$ cat config.mk
export PLATFORM = ihp-sg13g2
export DESIGN_NAME = tpm_selftest_scheduler
export DESIGN_NICKNAME = d
export VERILOG_FILES = /design/src/rtl/tpm_pkg.sv /design/src/rtl/tpm_lowest_set_bit.sv /design/src/rtl/tpm_selftest_scheduler.sv
export SDC_FILE = /design/constraint.sdc
export NUM_CORES = 1
export LEC_CHECK = 0
export BUFFER_PORTS_ARGS = -buffer_cell sg13g2_buf_4
export CAP_MARGIN = 20
export CORE_ASPECT_RATIO = 1.5
export CORE_MARGIN = 22
export CORE_UTILIZATION = 60
export CTS_BUF_LIST = sg13g2_buf_4 sg13g2_buf_8 sg13g2_buf_16
export DETAILED_ROUTE_END_ITERATION = 8
export GPL_TIMING_DRIVEN = 0
export PLACE_DENSITY = 0.83
export RECOVER_POWER = 100
export SLEW_MARGIN = 15
export SYNTH_ARGS = -nofsm -noshare
export SYNTH_HDL_FRONTEND = slang
export SYNTH_SLANG_ARGS = --single-unit
$ cat constraint.sdc
create_clock -name clock -period 3 [get_ports clock]
set_input_delay 0.6 -clock clock [delete_from_list [all_inputs] [get_ports clock]]
set_output_delay 0.6 -clock clock [all_outputs]
set_load 0.02 [all_outputs]
$ cat src/rtl/tpm_pkg.sv
// Shared TPM self-test definitions: sizing, scheduler state encoding and
// algorithm test-id constants.
package tpm_pkg;
  localparam int TPM_NUM_TESTS      = 40;
  localparam int TPM_ID_W           = 6;
  localparam int TPM_TIMEOUT_CYCLES = 4096;

  localparam logic TPMI_YES = 1'b1;

  typedef enum logic [2:0] {
    ST_IDLE  = 3'd0,
    ST_SCAN  = 3'd1,
    ST_ISSUE = 3'd2,
    ST_WAIT  = 3'd3,
    ST_FIN   = 3'd4
  } selftest_state_t;

  // Algorithm test ids as seen by the crypto test engine
  localparam int TEST_ID_RSA    = 0;
  localparam int TEST_ID_SHA1   = 1;
  localparam int TEST_ID_HMAC   = 2;
  localparam int TEST_ID_AES    = 3;
  localparam int TEST_ID_SHA256 = 4;
  localparam int TEST_ID_ECC    = 5;

  function automatic logic [15:0] sat_inc(input logic [15:0] v);
    return (v == 16'hFFFF) ? v : v + 16'd1;
  endfunction
endpackage

$ cat src/rtl/tpm_lowest_set_bit.sv
// Combinational priority encoder: index of the lowest set bit of vec.
module tpm_lowest_set_bit #(
  parameter int WIDTH = 40,
  parameter int ID_W  = 6
) (
  input  logic [WIDTH-1:0] vec,
  output logic             valid,
  output logic [ID_W-1:0]  index
);
  always_comb begin
    valid = |vec;
    index = '0;
    // Walk downwards so the lowest set bit is the last one written
    for (int i = WIDTH - 1; i >= 0; i--) begin
      if (vec[i]) index = ID_W'(i);
    end
  end
endmodule

$ cat src/rtl/tpm_selftest_scheduler.sv
// Sequences TPM algorithm self-tests one at a time over a req/ack/done
// handshake and keeps the testsRun / testsPassed / untested counts.
module tpm_selftest_scheduler
  import tpm_pkg::*;
#(
  parameter int NUM_TESTS      = TPM_NUM_TESTS,
  parameter int ID_W           = TPM_ID_W,
  parameter int TIMEOUT_CYCLES = TPM_TIMEOUT_CYCLES
) (
  input  logic                 clock,
  input  logic                 reset_n,
  input  logic                 start,
  input  logic                 full_test,
  input  logic [NUM_TESTS-1:0] to_test,
  input  logic                 abort,
  output logic                 test_req,
  output logic [ID_W-1:0]      test_id,
  input  logic                 test_ack,
  input  logic                 test_done,
  input  logic                 test_pass,
  output logic                 busy,
  output logic                 done,
  output logic                 failed,
  output logic                 timed_out,
  output logic [15:0]          testsRun,
  output logic [15:0]          testsPassed,
  output logic [15:0]          untested
);
  localparam int CW = $clog2(TIMEOUT_CYCLES) + 1;

  selftest_state_t state, next_state;

  logic [NUM_TESTS-1:0] pending, tested;
  logic [CW-1:0]        tmo_cnt;
  logic                 scan_valid;
  logic [ID_W-1:0]      scan_id;
  logic                 accept, finish, fin_pass, fin_tmo;
  logic [15:0]          pop;

  tpm_lowest_set_bit #(.WIDTH(NUM_TESTS), .ID_W(ID_W)) u_lsb (
    .vec  (pending),
    .valid(scan_valid),
    .index(scan_id)
  );

  always_ff @(posedge clock or negedge reset_n) begin
    if (!reset_n) state <= ST_IDLE;
    else          state <= next_state;
  end

  always_comb begin
    next_state = state;
    accept     = 1'b0;
    finish     = 1'b0;
    fin_pass   = 1'b0;
    fin_tmo    = 1'b0;
    case (state)
      ST_IDLE: if (start) begin
        accept     = 1'b1;
        next_state = ST_SCAN;
      end
      ST_SCAN: next_state = scan_valid ? ST_ISSUE : ST_FIN;
      ST_ISSUE: if (test_ack) begin
        // A done in the ack cycle is handled exactly as in WAIT
        if (test_done) begin
          finish     = 1'b1;
          fin_pass   = test_pass;
          next_state = test_pass ? ST_SCAN : ST_FIN;
        end else begin
          next_state = ST_WAIT;
        end
      end
      ST_WAIT: if (test_done) begin
        finish     = 1'b1;
        fin_pass   = test_pass;
        next_state = test_pass ? ST_SCAN : ST_FIN;
      end else if (tmo_cnt == CW'(TIMEOUT_CYCLES - 1)) begin
        finish     = 1'b1;
        fin_tmo    = 1'b1;
        next_state = ST_FIN;
      end
      ST_FIN:  next_state = ST_IDLE;
      default: next_state = ST_IDLE;
    endcase
    // abort beats everything, including a start in IDLE
    if (abort) begin
      next_state = ST_IDLE;
      accept     = 1'b0;
      finish     = 1'b0;
      fin_pass   = 1'b0;
      fin_tmo    = 1'b0;
    end
  end

  assign test_req = (state == ST_ISSUE);
  assign busy     = (state == ST_SCAN) || (state == ST_ISSUE) || (state == ST_WAIT);

  always_comb begin
    pop = '0;
    for (int i = 0; i < NUM_TESTS; i++) pop = pop + 16'(tested[i]);
  end

  always_ff @(posedge clock or negedge reset_n) begin
    if (!reset_n) begin
      pending     <= '0;
      tested      <= '0;
      test_id     <= '0;
      tmo_cnt     <= '0;
      testsRun    <= '0;
      testsPassed <= '0;
      failed      <= 1'b0;
      timed_out   <= 1'b0;
      done        <= 1'b0;
      untested    <= 16'(NUM_TESTS);
    end else begin
      done     <= (state == ST_FIN) && !abort;
      untested <= 16'(NUM_TESTS) - pop;

      if (state == ST_ISSUE && test_ack) tmo_cnt <= '0;
      else if (state == ST_WAIT)         tmo_cnt <= tmo_cnt + CW'(1);

      if (state == ST_SCAN && scan_valid) test_id <= scan_id;

      if (accept) begin
        testsRun    <= '0;
        testsPassed <= '0;
        failed      <= 1'b0;
        timed_out   <= 1'b0;
        if (full_test == TPMI_YES) begin
          pending <= '1;
          tested  <= '0;
        end else begin
          pending <= to_test & ~tested;
        end
      end

      if (finish) begin
        testsRun         <= sat_inc(testsRun);
        pending[test_id] <= 1'b0;
        if (fin_pass) begin
          testsPassed     <= sat_inc(testsPassed);
          tested[test_id] <= 1'b1;
        end else begin
          failed <= 1'b1;
          if (fin_tmo) timed_out <= 1'b1;
        end
      end
    end
  end
endmodule

=== Word-level counts from Yosys, hierarchy flattened ===
Index checks and enable logic that the tools add are counted.

* Register bits after elaboration: 153
* Latch bits: 0
* RAM bits: 0
* Bits in read-only memories: 0
* Output and inout port bits: 59
* Memories: 0

* Add/sub/neg operators: 43
* Multipliers: 0
* Div/mod/pow operators: 0
* $lt $le $gt $ge: 2
* Eq/ne operators: 12
* Shift-type cells: 0
* Mux-type cells: 90
* Bitwise gates (word level): 5
* Reduce and logical (&&, ||, !) cells: 13

{| class="wikitable"
|+ Operators by type and width
! cell !! count
|-
| 16-bit by 1-bit adder with 16-bit output || 24
|-
| 40-bit 2-to-1 mux || 7
|-
| 6-bit 2-to-1 mux || 40
|-
| 16-bit 2-to-1 mux || 7
|-
| 40-bit bitwise AND || 2
|-
| 40-bit NOT || 2
|-
| 40-bit bitwise OR || 1
|-
| 40-bit OR reduction || 1
|-
| 16-bit by 1-bit adder with 16-bit output (second input constant) || 2
|-
| 16-bit equality test (second input constant) || 2
|-
| 13-bit 2-to-1 mux || 2
|-
| 3-bit 2-to-1 mux || 8
|-
| 1-bit 2-to-1 mux || 22
|-
| 15-bit by 1-bit adder with 16-bit output || 1
|-
| 6-bit by 16-bit subtractor with 16-bit output (first input constant) || 1
|-
| 14-bit by 1-bit adder with 15-bit output || 1
|-
| 13-bit by 1-bit adder with 14-bit output || 1
|-
| 12-bit by 1-bit adder with 13-bit output || 1
|-
| 13-bit by 1-bit adder with 13-bit output (second input constant) || 1
|-
| 13-bit by 12-bit equality test with 1-bit output (second input constant) || 1
|-
| 11-bit by 1-bit adder with 12-bit output || 1
|-
| 3-bit case mux with 4 select lines || 1
|-
| 10-bit by 1-bit adder with 11-bit output || 1
|-
| 9-bit by 1-bit adder with 10-bit output || 1
|-
| other kinds (26) || 34
|}

=== Depth between registers and ports, before layout ===
Gate-level depths: netlist (run 1).

* Depth after elaboration: 40
* Depth in mapped cells: 19
* Mapped depth without buffers: 14

=== Modules after synthesis ===
From an unflattened synthesis (run 1), not the netlist that was laid out.

* Cells, all modules: 1134
* Area, all modules: 16424.4 um2

{| class="wikitable"
|+ By module, submodules not included
! module !! instances !! cells each !! area each (um2) !! sequential area each (um2)
|-
| tpm_selftest_scheduler || 1 || 1040 || 15484.5 || 7005.4
|-
| tpm_lowest_set_bit || 1 || 94 || 939.9 || 0.0
|}

=== Worst setup path before layout (run 1) ===
Ideal clock, no wire load.

* Path kind: flip-flop to flip-flop
* Start: register tested[20]
* End: register untested[4]
* Setup time: 0.126 ns
* Arrival: 2.340 ns
* Setup slack: 0.534 ns
* Cell stages (with the launch flop): 14
* Path buffers: 0
* Period minus slack after synthesis: 2.466 ns
* Cells stage by stage: dfrbpq_1 -> xnor2_1 -> xnor2_1 -> xor2_1 -> mux2_1 -> or3_2 -> xnor2_1 -> a221oi_1 -> xnor2_1 -> xor2_1 -> xnor2_1 -> or2_1 -> o21ai_1 -> xnor2_1

* Word-level cells in the longest chain between the ends: 21

{| class="wikitable"
|+ RTL lines
! element !! line !! text
|-
| from (decl) || tpm_selftest_scheduler.sv:33 || <nowiki>logic [NUM_TESTS-1:0] pending, tested;</nowiki>
|-
| from (signal assigned) || tpm_selftest_scheduler.sv:106 || <nowiki>tested <= '0;</nowiki>
|-
| from (signal assigned) || tpm_selftest_scheduler.sv:131 || <nowiki>tested <= '0;</nowiki>
|-
| from (signal, indexed assignment) || tpm_selftest_scheduler.sv:142 || <nowiki>tested[test_id] <= 1'b1;</nowiki>
|-
| 16-bit by 1-bit adder with 16-bit output (20 in series) || tpm_selftest_scheduler.sv:100 || <nowiki>for (int i = 0; i < NUM_TESTS; i++) pop = pop + 16'(tested[i]);</nowiki>
|-
| 6-bit by 16-bit subtractor with 16-bit output || tpm_selftest_scheduler.sv:117 || <nowiki>untested <= 16'(NUM_TESTS) - pop;</nowiki>
|-
| to (signal assigned) || tpm_selftest_scheduler.sv:114 || <nowiki>untested <= 16'(NUM_TESTS);</nowiki>
|-
| to (signal assigned) || tpm_selftest_scheduler.sv:117 ||
|-
| to (decl) || tpm_selftest_scheduler.sv:27 || <nowiki>output logic [15:0] untested</nowiki>
|}

Every way passes these cells.
A chain may end at the register's enable or synchronous reset.

=== Worst setup path in the final report (run 1) ===
Ends and elaborated chain as after synthesis.

==> results of run 1 <==
==> sequential cells by signal, indices dropped and copies added, names as in the netlist, 3 cells and up <==
register,count
testsPassed,16
tmo_cnt,13
testsRun,16
untested,6
pending,40
tested,40
test_id,6
state,3
==> path summary, 6_finish.rpt <==
path | to | slack (ns)
worst max register to register | untested[4] | 0.21
worst min-delay path | tmo_cnt[4] | 0.29
min in group asynchronous | testsPassed[2] | 0.68
worst max-delay path | untested[4] | 0.21
worst min register to register | tmo_cnt[4] | 0.29
max in group asynchronous | tested[19] | 1.52
==> repair_timing <==
item                       CTS  global route
setup endpoints to repair    9            27
pin swaps                    1             7
setup buffers                1            13
gates resized for setup      1             6
==> cell usage after synthesis <==
cell type  number  area share, %
nor3_2          3           0.29
nand4_1        12           0.78
xnor2_1        57            5.0
mux2_1         11            1.2
and4_1          9           0.78
inv_1          50            1.6
o21ai_1       168            9.2
or2_1          18           0.98
xor2_1         19            1.7
buf_4           1          0.087
tielo           1          0.044
or3_1           7           0.53
nand2_1       139            6.1
nor2_1         85            3.7
nor4_1         11           0.72
or4_1           2           0.17
and3_1         11           0.84
nor4_2          2           0.26
nand3b_1        7           0.53
or4_2           1          0.098
a221oi_1       32            2.8
nand2b_2        1          0.087
a22oi_1        28            1.8
nand3_1        37            2.0
a21o_1         11           0.84
nand2b_1       20            1.1
nor2_2          1          0.065
or3_2           3           0.26
mux2_2          1           0.12
a21oi_1        71            3.9
buf_8           4           0.57
nor3_1         31            1.7
and2_1         33            1.8
buf_2          14           0.76
dfrbpq_1      143             42
nor2b_1        37            2.0
a21oi_2         1          0.087
buf_1          80            3.5
==> logic make-up (layout without fill, tap and decap cells) <==
group	Yosys count	count (layout)	share of synthesized area, %
AO/OA/AOI/OAI	311	311	18.57
XOR/XNOR	76	76	6.629
buffers and inverters	149	379	6.541
flip-flops	143	143	42.09
multiplexers	12	12	1.319
other	1	10	0.04361
AND/OR/NAND/NOR	470	470	24.80
==> metal layers <==
layer	GRT usage, %	up-vias	routed length [µm]
Metal5	0	-	31
Metal4	2.779	12	5475
Metal3	14.22	604	13720
Metal2	33.22	4239	20740
Metal1	-	4573	-
==> power by group through the flow <==
stage,clock network [W],registers (W),logic (W)
floorplan,0,0.00319,0.000762
finish,0.00230,0.00319,0.00118
global route,0.00240,0.00322,0.00130
CTS,0.00230,0.00319,0.00120
detailed placement,0,0.00320,0.00119
global placement,0,0.00320,0.00112
==> metrics by stage <==
step	hold slack [ns]	power, W	std cells	instance area (µm²)
after floorplan	0.2678	0.003947	1171	16710
after global placement	0.2806	0.004319	1264	18060
after detailed placement	0.2853	0.004392	1323	18490
after CTS	0.2921	0.006695	1388	20080
after global routing	0.3148	0.006915	1401	19860
final	0.2932	0.006669	1401	19860
==> cell type report <==
type / instances / share of cell area, %
sequential: 143 / 35.28
timing repair buffer: 166 / 7.886
tie: 10 / 0.3655
clock inverter: 15 / 0.4112
buffer: 99 / 4.094
inverter: 50 / 1.371
multi-input combinational: 869 / 43.02
clock buffer: 49 / 7.575
==> layout by cell type (no fill, tap or decap) <==
| cell type | instances |
|---|---|
| nand4_1 | 12 |
| nand2b_1 | 20 |
| or4_1 | 2 |
| or4_2 | 1 |
| nor2_1 | 85 |
| or3_1 | 7 |
| xor2_1 | 19 |
| buf_16 | 16 |
| tielo | 10 |
| nor4_1 | 11 |
| or2_1 | 18 |
| and2_1 | 33 |
| and4_1 | 9 |
| nor4_2 | 2 |
| mux2_1 | 11 |
| a21oi_1 | 71 |
| a21oi_2 | 1 |
| a221oi_1 | 32 |
| a22oi_1 | 28 |
| buf_2 | 17 |
| nor2b_1 | 37 |
| nor3_2 | 3 |
| nand2_1 | 139 |
| nand2b_2 | 1 |
| buf_8 | 39 |
| buf_1 | 197 |
| mux2_2 | 1 |
| or3_2 | 3 |
| dfrbpq_1 | 143 |
| o21ai_1 | 168 |
| xnor2_1 | 57 |
| buf_4 | 45 |
| nand3_1 | 37 |
| nor2_2 | 1 |
| and3_1 | 11 |
| inv_1 | 65 |
| nand3b_1 | 7 |
| a21o_1 | 11 |
| nor3_1 | 31 |
==> results by group, run 1 <==
Die
  • Core area: 27210 µm²
  • Ports: 107
  • Well Taps: 0
  • Die height: 248.0 µm
  • Initial core utilization: 61.16%
  • DIE WIDTH: 180.0 µm
  • Die area: 44630 µm²
  • # rows: 53

Critical path
  • Worst Reg-to-Reg Cells: 16
  • Crit path required time: 3.23 ns
  • Critical Path End Type: register
  • CP Class: reg2reg
  • Max incr delay on CP: 0.25 ns
  • Crit path launch: tested[20]
  • WP buf/inv: 2
  • Reg2reg start: tested[20]
  • Crit path max-delay cell type: xor2_1
  • Worst path most repeated cell: xnor2_1
  • Max FO, Critical Path: 6
  • Crit. path cell count: 16
  • Crit path cell chain: xnor2_1 -> xnor2_1 -> xor2_1 -> mux2_1 -> or3_2 -> xnor2_1 -> a221oi_1 -> buf_2 -> xnor2_1 -> buf_2 -> mux2_2 -> a21oi_1 -> or3_1 -> nor2_2 -> o21ai_1 -> xnor2_1
  • WP data arrival: 3.03 ns
  • Startpoint Class: register
  • Cell family with most CP delay: XOR/XNOR gates

Final layout
  • Antenna diodes: 0
  • Multi-input gate area: 8542 µm²
  • Layout Nets: 1436
  • Area Growth Syn to Fin: 19.31%
  • Fillers: 1261
  • Register area: 7005 µm²
  • Util after Layout: 72.96%
  • Share of layout cells above drive strength 1: 9.279%

Place
  • Dpl hpwl: 31010 µm
  • Post-Place Setup Slack: -0.06295 ns
  • I/O Buffers: 93
  • RD Place Congestion: 0.5218

Detailed routing
  • Antenna Nets Post-Route: 0
  • Routed WL: 39970 µm
  • Initial detailed-routing violation count: 944
  • Via/cell ratio: 6.729
  • DR vias: 9428
  • DR WL/cell: 28.53 µm
  • DRC errors left: 0
  • Router iterations before antenna repair: 4

Clocking
  • # hold bufs at CTS: 0
  • CTS tree: done
  • H-tree levels: 5
  • CTS Root Cell: buf_8
  • CTS clk-pin slew, worst paths: 0.02 ns
  • Clock buffer depth: 3
  • TritonCTS Buffers: 49
  • CTS sink count: 143
  • Worst-Skew Late Latency: 0.37 ns

Timing
  • Worst Skew: 0.009857 ns
  • Max Slew Vio Count: 0
  • Final Hold Viols: 0
  • Final period util: 93.14%
  • Worst Tran Pin Value: 0.5426 ns
  • Tmin final: 2.794 ns
  • Slew HR: 78.36%
  • Final setup viols: 0
  • Post-route setup TNS: 0 ns
  • F_max: 357.9 MHz
  • Setup ws final: 0.2057 ns
  • Pins over their fanout limit: 1

Worst hold path
  • HP Class: reg2reg
  • Hold depth: 1
  • Min-delay src: tmo_cnt[4]

Synth
  • Seq/Total Area, Yosys: 42.09%
  • Netlist cell types: 38
  • Yosys reg bits: 143
  • Ys Warns: 1
  • Synth Area per Inst: 14.32 µm²
  • Synthesized area: 16640 µm²
  • Cells after Synth: 1162

Pwr
  • PD cells: 335.9 nW/µm²
  • Peak supply drop: 7.222 mV
  • Clock Power Share: 34.5%
  • Flop pwr share: 47.9%
  • Combinational power share: 17.6%
  • Switch Pwr: 0.001602 W
  • Internal power: 0.005067 W
  • LEAKAGE: 594.6 nW
  • Sw Share: 24.02%

Global routing
  • Antenna violations before repair: 0
  • Total global routing track utilization: 11.99%
  • Largest net degree at the start of global routing: 17
  • First-pass GRT wire length: 59890 µm
  • Grt ovf: 0
  • Vias in the first global route: 8485

Run status
  • Failing checks: max-fanout violations
  • Status: complete, but fails checks

Flow run
  • Max_cap viols: 0
No activity file was read; power rests on OpenSTA's default activity.
==> run 2: changes to the inputs <==
Settings changed: CORE_UTILIZATION 60 to 54, PLACE_DENSITY 0.83 to 0.79.
Clock period 3 ns to 2.45 ns, I/O delays scaled along.
==> run 2 against run 1 <==
The run ends with max-fanout violations, negative setup slack unresolved. Die area rose by 8.7%. Clock skew is 0.0063 ns higher. Non-clock buffer count is 95 higher. Critical path type unchanged. Critical endpoint unchanged. Largest cell class unchanged. Highest routed layer unchanged.
==> results by group, run 2 (synthesized netlist as in run 1, its figures left out) <==
Critical path
  • Startpoint Class: register (unchanged)
  • Critical Path End Type: register (unchanged)
  • CP Class: reg2reg (unchanged)
  • Max incr delay on CP: 0.24 ns (was 0.25 ns)
  • Crit path required time: 2.69 ns (was 3.23 ns)
  • Crit path max-delay cell type: dfrbpq_1 (was xor2_1)
  • WP data arrival: 2.76 ns (was 3.03 ns)
  • Crit path cell chain: xnor2_1 -> xnor2_1 -> or4_1 -> nand4_1 -> buf_2 -> a21oi_2 -> o21ai_1 -> a221oi_1 -> buf_2 -> xnor2_1 -> buf_1 -> mux2_2 -> a21oi_2 -> or3_1 -> nor2_2 -> o21ai_1 -> xnor2_1 (was xnor2_1 -> xnor2_1 -> xor2_1 -> mux2_1 -> or3_2 -> xnor2_1 -> a221oi_1 -> buf_2 -> xnor2_1 -> buf_2 -> mux2_2 -> a21oi_1 -> or3_1 -> nor2_2 -> o21ai_1 -> xnor2_1)
  • Worst path most repeated cell: xnor2_1 (unchanged)
  • Max FO, Critical Path: 5 (was 6)

Timing
  • Worst Skew: 0.01618 ns (was 0.009857 ns)
  • Max Slew Vio Count: 0 (unchanged)
  • Slew HR: 76.58% (was 78.36%)
  • F_max: 397.1 MHz (was 357.9 MHz)
  • Fin Hold WS: 0.2833 ns (was 0.2932 ns)
  • Final period util: 102.8% (was 93.14%)
  • Setup ws final: -0.06834 ns (was 0.2057 ns)
  • Worst Tran Pin Value: 0.5872 ns (was 0.5426 ns)
  • Final Hold Viols: 0 (unchanged)
  • Pins over their fanout limit: 1 (unchanged)
  • Tmin final: 2.518 ns (was 2.794 ns)
  • RSZ-0062 raised after global routing: true
  • Final setup viols: 4 (was 0)

Die
  • Die height: 259.0 µm (was 248.0 µm)
  • Core area: 30280 µm² (was 27210 µm²)
  • Ports: 107 (unchanged)
  • Die area: 48530 µm² (was 44630 µm²)
  • Initial core utilization: 54.97% (was 61.16%)
  • # rows: 56 (was 53)
  • DIE WIDTH: 187.3 µm (was 180.0 µm)
  • Well Taps: 0 (unchanged)

Detailed routing
  • DR WL/cell: 28.46 µm (was 28.53 µm)
  • DR vias: 9929 (was 9428)
  • Initial detailed-routing violation count: 914 (was 944)
  • Via/cell ratio: 6.637 (was 6.729)
  • Router iterations before antenna repair: 7 (was 4)
  • Routed WL: 42580 µm (was 39970 µm)
  • DRC errors left: 0 (unchanged)
  • Antenna Nets Post-Route: 0 (unchanged)

Run status
  • Status: complete, but fails checks (unchanged)
  • Failing checks: max-fanout violations, negative setup slack (was max-fanout violations)

Place
  • I/O Buffers: 93 (unchanged)
  • Placed insts: 1322 (was 1323)
  • Dpl hpwl: 31540 µm (was 31010 µm)
  • RD Place Congestion: 0.5168 (was 0.5218)

Clocking
  • TritonCTS Buffers: 49 (unchanged)
  • # hold bufs at CTS: 0 (unchanged)
  • H-tree levels: 5 (unchanged)
  • CTS sink count: 143 (unchanged)
  • CTS clk-pin slew, worst paths: 0.03 ns (was 0.02 ns)
  • CTS Root Cell: buf_8 (unchanged)
  • Worst-Skew Late Latency: 0.37 ns (about the same)
  • Clock buffer depth: 3 (unchanged)
  • CTS tree: done (unchanged)

Worst hold path
  • HP Class: reg2reg (unchanged)

Global routing
  • Antenna violations before repair: 0 (unchanged)
  • Total global routing track utilization: 11.25% (was 11.99%)
  • Vias in the first global route: 8746 (was 8485)
  • First-pass GRT wire length: 61730 µm (was 59890 µm)
  • Grt ovf: 0 (unchanged)
  • Largest net degree at the start of global routing: 17 (unchanged)

Pwr
  • LEAKAGE: 728.8 nW (was 594.6 nW)
  • PD cells: 402.6 nW/µm² (was 335.9 nW/µm²)
  • Peak supply drop: 9.333 mV (was 7.222 mV)
  • Overall power: 0.008367 W (was 0.006669 W)

Final layout
  • Most common cell after layout, fill and taps aside: buf_1 (unchanged)
  • Share of layout cells above drive strength 1: 12.17% (was 9.279%)
  • Layout Nets: 1531 (was 1436)
  • Commonest cells after routing, fill and taps aside: buf_1 (279), o21ai_1 (168), nand2_1 (136) (was buf_1 (197), o21ai_1 (168), dfrbpq_1 (143))
  • Area Growth Syn to Fin: 24.87% (was 19.31%)
  • Biggest regs: pending (40), tested (40) (unchanged)
  • Fin cells: 1496 (was 1401)
  • Antenna diodes: 0 (unchanged)

Flow run
  • Max_cap viols: 0 (unchanged)
## run 2: cell types whose count changed in the layout (fill, tap and decap cells not counted), moves of 5 or more
cell and delta:
a21oi_1 -8, a21oi_2 +8, nor2_2 +5, dfrbpq_2 +11, buf_2 +5, buf_1 +82
nor2_1 -5, dfrbpq_1 -11
## run 2: per-layer routing
metal   track usage, %  routed length (µm)  up-vias  part of all wire (%)
Metal5               0                  28        -                 0.066
Metal2           32.39               22410     4536                    53
Metal1               -                   -     4771                     -
Metal3           12.95               14340      618                    34
Metal4           2.670                5800        4                    14
## run 2: worst paths after layout
| check | start | end | slack, ns | cells after the start |
|---|---|---|---|---|
| max in group asynchronous | reset_n | pending[19] | 0.99 | 5 |
| worst max-delay path | tested[13] | untested[4] | -0.07 | 17 |
| worst min-delay path | failed | failed | 0.28 | 2 |
| worst max register to register | tested[13] | untested[4] | -0.07 | 17 |
| min in group asynchronous | reset_n | untested[0] | 0.86 | 3 |
| worst min register to register | failed | failed | 0.28 | 2 |
## run 2: per-stage QoR
| stage | TNS, ns | utilization [%] | cell area, µm² | worst slack (ns) |
|---|---|---|---|---|
| 2_1_floorplan | 0 | - | 16710 | 0.0004416 |
| 3_3_place_gp | -6.298 | 59.64 | 18060 | -0.3982 |
| 3_5_place_dp | -15.64 | 61.03 | 18480 | -0.5669 |
| 4_1_cts | -0.01266 | 67.79 | 20520 | -0.01266 |
| 5_1_grt | -5.507 | 68.64 | 20780 | -0.2012 |
| 6_report | -0.1738 | 68.64 | 20780 | -0.06834 |
## run 2: repair_timing
item,4_1_cts,5_1_grt
endpoints found under the setup margin,67,60
setup buffers,46,75
pin swaps,30,44
gates resized for setup,30,34
## run 2: report_power, final
part / total, W / switching (W) / internal [W]
combinational: 0.00160 / 0.000973 / 0.000632
sequential: 0.00392 / 0.000212 / 0.00371
clock: 0.00284 / 0.000889 / 0.00195
## run 2: critical path: cells and delay by family, from the launching register on
family / cells / cell delay, ns
AO/OA/AOI/OAI: 5 / 0.60
XOR/XNOR: 4 / 0.51
buffers and inverters: 3 / 0.39
flip-flops: 1 / 0.24
multiplexers: 1 / 0.20
AND/OR/NAND/NOR: 4 / 0.46
## run 2: layout make-up
class / count / area, µm²
fillers: 1487 / 9497
multi-input cells: 869 / 8664
flip-flops and latches: 143 / 7025
repair buffers: 271 / 2402
clock buffers: 49 / 1504
plain buffers: 89 / 760.2
inverters: 50 / 272.2
clock inverters: 15 / 81.65
tie cells: 10 / 72.58
